===== config.mk =====
export PLATFORM = asap7
export DESIGN_NAME = pipe_ctl
export DESIGN_NICKNAME = d
export VERILOG_FILES = /design/src/rtl/pipe_ctl.sv
export SDC_FILE = /design/constraint.sdc
export NUM_CORES = 1
export LEC_CHECK = 0
export ABC_CLOCK_PERIOD_IN_PS = 260
export BUFFER_PORTS_ARGS = -buffer_cell BUFx2_ASAP7_75t_R
export CAP_MARGIN = 10
export CORE_MARGIN = 1.5
export CORE_UTILIZATION = 50
export CORNER = BC
export CTS_BUF_LIST = BUFx16f_ASAP7_75t_R
export CTS_CLUSTER_SIZE = 16
export DETAILED_ROUTE_END_ITERATION = 10
export PLACE_DENSITY = 0.85
export SETUP_SLACK_MARGIN = 10.0
export SLEW_MARGIN = 25
export SYNTH_ARGS = -nofsm -noshare
export SYNTH_HDL_FRONTEND = slang
export SYNTH_SLANG_ARGS = --single-unit

===== constraint.sdc =====
# times in ps, capacitances in fF
create_clock -name clk -period 260 [get_ports clk]
set_input_delay 39 -clock clk [delete_from_list [all_inputs] [get_ports clk]]
set_output_delay 39 -clock clk [all_outputs]
set_load 5 [all_outputs]

===== src/rtl/pipe_ctl.sv =====
// Hazard/flush controller for the 5-stage pipeline: load-use stalls, memory-wait freezes and
// multi-cycle front-end flushes. Define PIPE_CTL_PERF_EN to add stall/flush performance counters.
module pipe_ctl #(
    parameter int FLUSH_CYCLES = 2,
    parameter int CNT_W        = 32
) (
    input  logic             clk,
    input  logic             rst_n,
    input  logic [4:0]       id_rs1,
    input  logic [4:0]       id_rs2,
    input  logic             id_use_rs1,
    input  logic             id_use_rs2,
    input  logic [4:0]       ex_rd,
    input  logic             ex_load,
    input  logic             bj_en,
    input  logic             trap_en,
    input  logic             mem_req,
    input  logic             mem_ready,
    output logic             pc_stall,
    output logic             ifid_stall,
    output logic             ifid_clear,
    output logic             idex_stall,
    output logic             idex_clear,
    output logic             exmem_stall,
    output logic             exmem_clear,
    output logic             memwb_clear,
`ifdef PIPE_CTL_PERF_EN
    output logic [CNT_W-1:0] perf_stall_cnt,
    output logic [CNT_W-1:0] perf_flush_cnt,
`endif
    output logic             busy
);

    typedef enum logic [1:0] {
        RUN   = 2'd0,
        FLUSH = 2'd1,
        MWAIT = 2'd2
    } state_t;

    localparam logic [3:0] FLUSH_LD = 4'(FLUSH_CYCLES);
    localparam state_t     REDIR_ST = (FLUSH_CYCLES == 0) ? RUN : FLUSH;

    if (FLUSH_CYCLES < 0 || FLUSH_CYCLES > 15 || CNT_W < 1) begin : g_bad_param
        $error("pipe_ctl: FLUSH_CYCLES must be 0..15 and CNT_W >= 1");
    end

    state_t     state_q, state_d;
    logic [3:0] cnt_q, cnt_d;
    logic       memwait;
    logic       load_use;

    assign memwait  = mem_req & ~mem_ready;
    // x0 is hardwired to zero, so a load targeting it never produces a dependency.
    assign load_use = ex_load && (ex_rd != 5'd0) &&
                      ((id_use_rs1 && (id_rs1 == ex_rd)) || (id_use_rs2 && (id_rs2 == ex_rd)));

    always_ff @(posedge clk or negedge rst_n) begin
        if (!rst_n) begin
            state_q <= RUN;
            cnt_q   <= 4'd0;
        end else begin
            state_q <= state_d;
            cnt_q   <= cnt_d;
        end
    end

    // Priority: trap > memory wait > redirect > flush countdown / MWAIT release.
    always_comb begin
        state_d = state_q;
        cnt_d   = cnt_q;
        if (trap_en) begin
            state_d = REDIR_ST;
            cnt_d   = FLUSH_LD;
        end else if (memwait) begin
            state_d = MWAIT;
        end else if (bj_en) begin
            state_d = REDIR_ST;
            cnt_d   = FLUSH_LD;
        end else begin
            case (state_q)
                FLUSH: begin
                    cnt_d = cnt_q - 4'd1;
                    if (cnt_q <= 4'd1) begin
                        state_d = RUN;
                        cnt_d   = 4'd0;
                    end
                end
                // A flush interrupted by a memory wait resumes with its remaining count.
                MWAIT:   state_d = (cnt_q != 4'd0) ? FLUSH : RUN;
                default: state_d = RUN;
            endcase
        end
    end

    always_comb begin
        pc_stall    = 1'b0;
        ifid_stall  = 1'b0;
        ifid_clear  = 1'b0;
        idex_stall  = 1'b0;
        idex_clear  = 1'b0;
        exmem_stall = 1'b0;
        exmem_clear = 1'b0;
        memwb_clear = 1'b0;
        busy        = (state_q != RUN);
        if (!rst_n) begin
            ifid_clear  = 1'b1;
            idex_clear  = 1'b1;
            exmem_clear = 1'b1;
            memwb_clear = 1'b1;
            busy        = 1'b0;
        end else if (trap_en) begin
            ifid_clear  = 1'b1;
            idex_clear  = 1'b1;
            exmem_clear = 1'b1;
        end else if (memwait) begin
            pc_stall    = 1'b1;
            ifid_stall  = 1'b1;
            idex_stall  = 1'b1;
            exmem_stall = 1'b1;
            memwb_clear = 1'b1;
        end else if (bj_en) begin
            ifid_clear  = 1'b1;
            idex_clear  = 1'b1;
        end else if (state_q == FLUSH) begin
            ifid_clear  = 1'b1;
        end else if (state_q == RUN && load_use) begin
            pc_stall    = 1'b1;
            ifid_stall  = 1'b1;
            idex_clear  = 1'b1;
        end
    end

`ifdef PIPE_CTL_PERF_EN
    logic [CNT_W-1:0] stall_cnt_q, stall_cnt_d;
    logic [CNT_W-1:0] flush_cnt_q, flush_cnt_d;
    logic             redirect;

    assign redirect = trap_en | (bj_en & ~memwait);

    always_comb begin
        stall_cnt_d = stall_cnt_q;
        flush_cnt_d = flush_cnt_q;
        if (pc_stall && (stall_cnt_q != {CNT_W{1'b1}})) stall_cnt_d = stall_cnt_q + 1'b1;
        if (redirect && (flush_cnt_q != {CNT_W{1'b1}})) flush_cnt_d = flush_cnt_q + 1'b1;
    end

    always_ff @(posedge clk or negedge rst_n) begin
        if (!rst_n) begin
            stall_cnt_q <= '0;
            flush_cnt_q <= '0;
        end else begin
            stall_cnt_q <= stall_cnt_d;
            flush_cnt_q <= flush_cnt_d;
        end
    end

    assign perf_stall_cnt = stall_cnt_q;
    assign perf_flush_cnt = flush_cnt_q;
`endif

endmodule


==> run_results.csv, run 1 <==
group,metric,value,unit
outcome,status,"finished, final reports clean",
cts,cts_setup_buffers,0,
layout,antennaDiodeCount,0,
grt,first_global_vias,725,
timing,relSlewSlack,0.784,
power_and_ir_drop,ir_worst_vdd,0.0135,V
timing,setup-tns-final,0,ps
power_and_ir_drop,power_frac_seq,0.181,
grt,overflow,0,
power_and_ir_drop,pwr-share-clk,0.543,
synth,netlist_area,8.62,um2
detailed_routing,wl_m4,20,um
floorplan,initial_utilization,0.555,
timing,fmax,4.76,GHz
setup_path,cpMostUsedCell,"BUFx2",
synth,ys_ff_latch,6,
timing,worst_hold_slack,15.6,ps
layout,syn_to_final_growth,46.9,%
setup_path,worstPathArrival,171,ps
placement,dpl_cell_area,11.7,um2
setup_path,crit_family,"compound AO/OA/AOI/OAI gates",
grt,grt_pass1_wl,329,um
cts,clkTransAtPathRegs,5,ps
grt,grt_max_degree,13,
synth,yosysUniqueCellTypes,30,
cts,cts_tree,"done",
floorplan,dieArea,51.1,um2
cts,cts_made_buffers,3,
run,max_cap_violations,0,
power_and_ir_drop,p_switching,0.0567,mW
timing,rsz0062_at_grt,"false",
power_and_ir_drop,internal_power,0.175,mW
detailed_routing,detail-route-antenna-nets,0,
detailed_routing,routed_wl,208,um
detailed_routing,wl_m2,72,um
detailed_routing,top_layer_used,"M5",
timing,fin_skew,0.630,ps
setup_path,path_max_fanout,8,
grt,gr-usage-all-layers,0.0520,
detailed_routing,first_pass_iters,2,
timing,setup_violations,0,
timing,post-route-period-util,0.807,
cts,cts_resized,0,
timing,worstMarginPinSlew,69.2,ps
setup_path,crit_chain,"BUFx2, INVx2, OR3x1, OA211x2, AO21x1, BUFx2",
detailed_routing,m3_wirelength,98,um
detailed_routing,wire_per_inst,1.61,um
cts,cts_buffer_depth,2,
setup_path,end_kind,"output pin",
power_and_ir_drop,power.leakage,7.72,nW
placement,gp_congestion,0.489,
synth,seq_area_frac_synth,0.264,
detailed_routing,drcViolationCount,0,
floorplan,design.core.area,15.5,um2
layout,fin_util,0.816,
floorplan,rows,14,
floorplan,die_height,7.15,um
placement,port_buffers,32,
placement,hpwlAfterDp,178,um
timing,min_period,210,ps
layout,layout_commonest_cell,"BUFx2",
power_and_ir_drop,power_frac_comb,0.276,
power_and_ir_drop,switching_share,0.245,
layout,layout_common_cells,"BUFx2, XNOR2x2, INVx1, DFFASRHQNx1, TIEHIx1",
setup_path,cpMaxStageDelayCell,"OR3x1",
detailed_routing,vias_per_cell,5.67,
cts,ctsRootBufferMaster,"BUFx16f",
floorplan,ios,33,
hold_path,hold_class,"in -> async",
setup_path,crit_path_max_incr_delay,45,ps
setup_path,crit_buf_inv,3,
cts,insertion_delay,26,ps
cts,htree_levels,1,
timing,final_max_slew_viol_count,0,
setup_path,worstSetupStartpointType,"input port",
layout,fin_area,12.7,um2
cts,hold_buffers,0,
detailed_routing,drt_iter0_drc,8,
setup_path,required,221,ps
setup_path,critPathKind,"in -> out",
synth,syn-mean-instance-area,0.135,um2
timing,hold_viol,0,
detailed_routing,num_vias,732,
power_and_ir_drop,powerDensity,18300,mW/mm2
synth,yosysWarnings,1,
layout,fin_nets,127,
layout,drive_gt1_frac,0.594,
synth,syn-instance-count,64,
cts,cts_num_sinks,6,
floorplan,die_w,7.15,um
[synthesized netlist by cell type, drive strengths merged]
cell type / instances / area share
NAND2: 4 / 0.041
TIEHI: 1 / 0.0051
OA21: 2 / 0.024
OA22: 1 / 0.017
OA211: 3 / 0.041
AND4: 2 / 0.024
OAI22: 1 / 0.017
OR4: 1 / 0.014
AOI211: 1 / 0.020
AND5: 1 / 0.014
NOR2: 2 / 0.027
XNOR2: 11 / 0.20
AND2: 2 / 0.027
OA33: 1 / 0.017
OR3: 1 / 0.010
AND3: 4 / 0.041
DFFASRHQN: 6 / 0.26
OR2: 1 / 0.010
AO22: 1 / 0.015
OR5: 1 / 0.014
BUF: 3 / 0.034
OAI21: 1 / 0.014
AO21: 4 / 0.041
AO32: 1 / 0.014
INV: 8 / 0.054
[final timing paths]
kind	startpoint	endpoint	slack [ps]	cells past startpoint
worst max-delay path	mem_req	idex_clear	50	6
worst min-delay path	rst_n	cnt_q[2]	16	1
worst max register to register	cnt_q[1]	state_q[0]	112	4
worst min register to register	cnt_q[1]	cnt_q[1]	45	1
max in group asynchronous	rst_n	cnt_q[0]	234	1
min in group clk	mem_ready	state_q[0]	39	2
[kinds of logic (layout without fill, tap and decap cells)]
group,after synthesis,count (layout),share of synthesized area
AOI/OAI and AO/OA,16,16,0.218
xor gates and xnor gates,11,11,0.205
buffers and inverters,11,43,0.0880
DFF,6,6,0.264
other,1,6,0.00508
and+or+nand+nor,19,19,0.220
[cell type report]
class	instances	area, um2
Sequential cell	6	2.27
Clock buffer	3	0.962
Multi-Input combinational cell	46	5.54
Fill cell	69	2.86
Inverter	8	0.467
Timing Repair Buffer	32	2.33
Tie cell	6	0.262
Tap cell	28	0.816
[power by group through the flow]
stage	combinational [mW]	sequential [mW]	clock [mW]
2_1_floorplan	0.0478	0.0414	0
3_3_place_gp	0.0630	0.0421	0
3_5_place_dp	0.0634	0.0421	0
4_1_cts	0.0639	0.0420	0.126
5_1_grt	0.0662	0.0426	0.129
6_report	0.0639	0.0419	0.126
[state kept, by name (all words and copies together), names as in the netlist]
register  cells
state_q       2
cnt_q         4
[routing by layer]
metal	global-route usage	vias up
M1	-	293
M2	0.100	376
M3	0.0989	44
M4	0.0347	19
M5	0.0218	0
M6	0	0
M7	0	-
[per-stage QoR]
stage,std cells,total power [mW],setup slack (ps)
floorplan,69,0.0893,64.2
detailed placement,126,0.106,50.1
CTS,129,0.232,50.2
global route,129,0.238,47.7
global placement,126,0.105,51.6
finish,129,0.231,50.1
(Power assumes the default switching activity.)
==> inputs of run 2 (changes only) <==
--- a/config.mk
+++ b/config.mk
@@ -5,16 +5,16 @@
 export SDC_FILE = /design/constraint.sdc
 export NUM_CORES = 1
 export LEC_CHECK = 0
-export ABC_CLOCK_PERIOD_IN_PS = 260
+export ABC_CLOCK_PERIOD_IN_PS = 220
 export BUFFER_PORTS_ARGS = -buffer_cell BUFx2_ASAP7_75t_R
 export CAP_MARGIN = 10
 export CORE_MARGIN = 1.5
-export CORE_UTILIZATION = 50
+export CORE_UTILIZATION = 46
 export CORNER = BC
 export CTS_BUF_LIST = BUFx16f_ASAP7_75t_R
 export CTS_CLUSTER_SIZE = 16
 export DETAILED_ROUTE_END_ITERATION = 10
-export PLACE_DENSITY = 0.85
+export PLACE_DENSITY = 0.79
 export SETUP_SLACK_MARGIN = 10.0
 export SLEW_MARGIN = 25
 export SYNTH_ARGS = -nofsm -noshare
==> constraint.sdc (replaced) <==
# times in ps, capacitances in fF
create_clock -name clk -period 220 [get_ports clk]
set_input_delay 33 -clock clk [delete_from_list [all_inputs] [get_ports clk]]
set_output_delay 33 -clock clk [all_outputs]
set_load 5 [all_outputs]
==> run 2 against run 1 <==
Against the previous run:
- clock power is 17% higher
- worst setup slack worse by 28 ps
- sequential power is 18% higher
- critical endpoint unchanged
==> run_results.csv, run 2 (same netlist as run 1, synthesis figures left out) <==
group,metric,value,unit
detailed_routing,vias_per_cell,5.58,
placement,port_buffers,32,
timing,setup_ws,22.2,ps
layout,syn_to_final_growth,47.5,%
detailed_routing,routed_wl,204,um
power_and_ir_drop,power.leakage,7.72,nW
placement,gp_congestion,0.465,
timing,worst_hold_slack,9.22,ps
floorplan,die_height,7.33,um
timing,setup-tns-final,0,ps
placement,hpwlAfterDp,182,um
setup_path,critPathKind,"in -> out",
cts,cts_resized,0,
cts,clkTransAtPathRegs,5,ps
grt,gr-usage-all-layers,0.0495,
layout,regArea,2.27,um2
timing,hold_viol,0,
layout,num-fill-cells,105,
setup_path,path_max_fanout,8,
timing,rsz0062_at_grt,"false",
timing,relSlewSlack,0.784,
setup_path,end_kind,"output pin",
layout,fin_nets,127,
layout,layout_common_cells,"BUFx2, XNOR2x2, INVx1, DFFASRHQNx1, TIEHIx1",
setup_path,worstSetupStartpointType,"input port",
cts,ctsRootBufferMaster,"BUFx16f",
detailed_routing,num_vias,731,
grt,overflow,0,
power_and_ir_drop,powerDensity,21500,mW/mm2
layout,antennaDiodeCount,0,
timing,min_period,198,ps
floorplan,die_w,7.33,um
detailed_routing,first_pass_iters,2,
setup_path,rr_worst_depth,4,
layout,largest_register_ff_count,4,
timing,worstMarginPinSlew,69.2,ps
floorplan,design.core.area,17.3,um2
layout,fin_util,0.736,
cts,cts_made_buffers,3,
timing,final_max_slew_viol_count,0,
cts,cts_setup_buffers,0,
floorplan,ios,33,
floorplan,dieArea,53.7,um2
timing,fmax,5.06,GHz
layout,drive_gt1_frac,0.594,
detailed_routing,drt_iter0_drc,21,
timing,setup_violations,0,
floorplan,initial_utilization,0.499,
cts,cts_buffer_depth,2,
detailed_routing,drcViolationCount,0,
cts,htree_levels,1,
hold_path,hold_class,"in -> async",
layout,top_register,"cnt_q",
power_and_ir_drop,ir_worst_vdd,0.0144,V
grt,first_global_vias,763,
setup_path,required,187,ps
placement,place_ws,22.7,ps
setup_path,worstPathArrival,165,ps
layout,reg_top3,"cnt_q: 4 flops, state_q: 2 flops",
detailed_routing,detail-route-antenna-nets,0,
cts,insertion_delay,26,ps
floorplan,rows,15,
timing,fin_skew,0.797,ps
cts,cts_tree,"done",
cts,hold_buffers,0,
cts,cts_num_sinks,6,
outcome,status,"finished, final reports clean",
grt,grt_pass1_wl,328,um
detailed_routing,wire_per_inst,1.56,um
timing,post-route-period-util,0.899,
layout,multiInputGateArea,5.54,um2
run,max_cap_violations,0,
layout,layout_commonest_cell,"BUFx2",
grt,grt_max_degree,13,
## run 2: cell counts in the layout (fill, tap and decap cells not counted)
No cell type changed its count.
## run 2: cell type report
cell class,count,share of cell area
clock buffer,3,0.0757
multi-input combinational,46,0.436
sequential,6,0.179
tap,30,0.0688
tie,6,0.0206
timing repair buffer,32,0.183
inverter,8,0.0367
## run 2: path summary, 6_finish.rpt
check | start | end | slack, ps
worst max-delay path | mem_req | idex_clear | 22
worst min-delay path | rst_n | cnt_q[1] | 9
worst max register to register | cnt_q[1] | state_q[0] | 72
worst min register to register | cnt_q[1] | cnt_q[1] | 44
max in group asynchronous | rst_n | cnt_q[0] | 200
min in group clk | mem_ready | state_q[0] | 33
## run 2: power breakdown
group	leakage, nW	total (mW)	switching [mW]	internal, mW
Clock	0.978	0.148	0.0244	0.124
Sequential	0.665	0.0496	0.00950	0.0401
Combinational	6.07	0.0757	0.0330	0.0427
Total	7.72	0.273	0.0669	0.206
## run 2: critical path: stages
cell and delay [ps]:
BUFx2 11, INVx2 5, OR3x1 46, OA211x2 35
AO21x1 14, BUFx2 19
## run 2: through the flow
step | instances | power [mW] | instance area [um2]
after global placement | 128 | 0.124 | 11.8
after global routing | 131 | 0.280 | 12.7
after floorplan | 69 | 0.106 | 8.84
after detailed placement | 128 | 0.125 | 11.8
final | 131 | 0.273 | 12.7
after CTS | 131 | 0.274 | 12.7
## run 2: per-layer routing
layer | GRT usage | wire length, um | up-vias | share of wire
M1 | - | - | 293 | -
M2 | 0.0985 | 69 | 354 | 0.34
M3 | 0.0884 | 91 | 64 | 0.45
M4 | 0.0281 | 23 | 20 | 0.11
M5 | 0.0303 | 20 | 0 | 0.098
M6 | 0 | 0 | 0 | 0
M7 | 0 | 0 | - | 0
==> inputs of run 3 (changes only) <==
--- a/config.mk
+++ b/config.mk
@@ -8,7 +8,7 @@
 export ABC_CLOCK_PERIOD_IN_PS = 220
 export BUFFER_PORTS_ARGS = -buffer_cell BUFx2_ASAP7_75t_R
 export CAP_MARGIN = 10
-export CORE_MARGIN = 1.5
+export CORE_MARGIN = 1
 export CORE_UTILIZATION = 46
 export CORNER = BC
 export CTS_BUF_LIST = BUFx16f_ASAP7_75t_R
==> run 3 against run 2 <==
Against the previous run:
- total power decreased by 0.14%
- non-clock buffer count is the same
- die area fell by 25%
- worst hold slack better by 0.85 ps
- register-to-register slack barely moved
- worst setup slack better by 0.20 ps
- maximum frequency grew 0.10%
- count of clock-buffer cells in the layout unchanged
- via count decreased by 3.0%
- critical path depth decreased by 2
- sequential power is essentially flat
- final area unchanged
- largest cell class unchanged
- largest power group unchanged
- highest routed layer unchanged
==> run_results.csv, run 3 (same netlist as run 1, synthesis figures left out) <==
group,metric,value,unit
layout,num-fill-cells,108,
setup_path,path_max_fanout,4,
floorplan,die_height,6.33,um
timing,min_period,198,ps
floorplan,die_w,6.33,um
cts,htree_levels,1,
power_and_ir_drop,power.leakage,7.72,nW
power_and_ir_drop,power_frac_comb,0.276,
setup_path,worstPathArrival,165,ps
placement,dpl_cell_area,11.8,um2
outcome,status,"finished, final reports clean",
detailed_routing,wire_per_inst,1.44,um
layout,fin_area,12.7,um2
setup_path,end_kind,"output pin",
cts,ctsRootBufferMaster,"BUFx16f",
grt,grt_pass1_wl,298,um
power_and_ir_drop,p_switching,0.0665,mW
hold_path,hold_class,"in -> async",
setup_path,worstSetupStartpointType,"register",
layout,largest_register_ff_count,4,
placement,hpwlAfterDp,164,um
cts,cts_setup_buffers,0,
cts,clkTransAtPathRegs,5,ps
timing,setup_ws,22.4,ps
floorplan,ios,33,
power_and_ir_drop,internal_power,0.206,mW
cts,hold_buffers,0,
layout,fin_util,0.736,
timing,rsz0062_at_grt,"false",
cts,insertion_delay,26,ps
detailed_routing,drcViolationCount,0,
cts,cts_buffer_depth,2,
detailed_routing,first_pass_iters,2,
layout,syn_to_final_growth,47.5,%
detailed_routing,routed_wl,189,um
timing,setup_violations,0,
cts,cts_made_buffers,3,
power_and_ir_drop,ir_worst_vdd,0.0156,V
timing,fmax,5.06,GHz
setup_path,rr_worst_depth,4,
floorplan,dieArea,40.0,um2
power_and_ir_drop,power_frac_seq,0.181,
setup_path,required,187,ps
placement,port_buffers,32,
grt,grt_max_degree,13,
layout,layout_common_cells,"BUFx2, XNOR2x2, INVx1, DFFASRHQNx1, TIEHIx1",
layout,fin_nets,127,
cts,cts_num_sinks,6,
detailed_routing,drt_iter0_drc,14,
layout,drive_gt1_frac,0.594,
power_and_ir_drop,powerDensity,21500,mW/mm2
timing,worstMarginPinSlew,68.5,ps
placement,gp_congestion,0.471,
timing,setup-tns-final,0,ps
power_and_ir_drop,pwr-share-clk,0.543,
layout,top_register,"cnt_q",
layout,antennaDiodeCount,0,
layout,layout_commonest_cell,"BUFx2",
timing,post-route-period-util,0.898,
detailed_routing,vias_per_cell,5.41,
floorplan,design.core.area,17.3,um2
placement,place_ws,23.0,ps
setup_path,critPathKind,"reg -> out",
timing,relSlewSlack,0.786,
grt,overflow,0,
power_and_ir_drop,switching_share,0.244,
timing,hold_viol,0,
power_and_ir_drop,power,0.273,mW
detailed_routing,num_vias,709,
timing,final_max_slew_viol_count,0,
floorplan,initial_utilization,0.499,
grt,first_global_vias,741,
detailed_routing,detail-route-antenna-nets,0,
cts,cts_tree,"done",
timing,fin_skew,0.737,ps
run,max_cap_violations,0,
grt,gr-usage-all-layers,0.0589,
cts,cts_resized,0,
layout,reg_top3,"cnt_q: 4 flops, state_q: 2 flops",
floorplan,rows,15,
run 3: cell counts in the layout (fill, tap and decap cells not counted):
Identical to the previous run, type by type.
run 3: layout make-up:
class | count | area (um2) | share of cell area
Clock buffer | 3 | 0.962 | 0.0757
Inverter | 8 | 0.467 | 0.0367
Multi-Input combinational cell | 46 | 5.54 | 0.436
Sequential cell | 6 | 2.27 | 0.179
Tap cell | 30 | 0.875 | 0.0688
Tie cell | 6 | 0.262 | 0.0206
Timing Repair Buffer | 32 | 2.33 | 0.183
run 3: metal layers:
| layer | part of all wire | routed length, um | track usage | vias to the layer above |
|---|---|---|---|---|
| M7 | 0 | 0 | 0 | - |
| M6 | 0 | 0 | 0 | 0 |
| M5 | 0.085 | 16 | 0.0306 | 0 |
| M4 | 0.090 | 17 | 0.0330 | 18 |
| M3 | 0.43 | 82 | 0.109 | 54 |
| M2 | 0.38 | 72 | 0.119 | 344 |
| M1 | - | - | - | 293 |
run 3: worst max-delay path, cell delays in order (launching register included):
cell	delay (ps)
DFFASRHQNx1	48
AND3x1	23
AND5x1	31
AO21x1	16
BUFx2	20
run 3: path summary, 6_finish.rpt:
check                            from    endpoint  slack [ps]
setup / recovery           state_q[1]  ifid_stall          22
hold / removal                  rst_n  state_q[1]          10
setup reg to reg             cnt_q[1]  state_q[0]          72
hold reg to reg              cnt_q[1]    cnt_q[1]          45
max in group asynchronous       rst_n  state_q[0]         200
min in group clk            mem_ready  state_q[0]          33
run 3: through the flow:
step	cells	hold WS, ps
2_1_floorplan	69	16.1
3_3_place_gp	128	37.8
3_5_place_dp	128	38.0
4_1_cts	131	9.88
5_1_grt	131	9.75
6_report	131	10.1
run 3: power groups by stage:
stage | registers [mW] | clock network [mW] | logic [mW]
floorplan | 0.0490 | 0 | 0.0565
global placement | 0.0498 | 0 | 0.0745
detailed placement | 0.0498 | 0 | 0.0749
CTS | 0.0496 | 0.149 | 0.0752
global route | 0.0503 | 0.151 | 0.0774
finish | 0.0495 | 0.148 | 0.0752
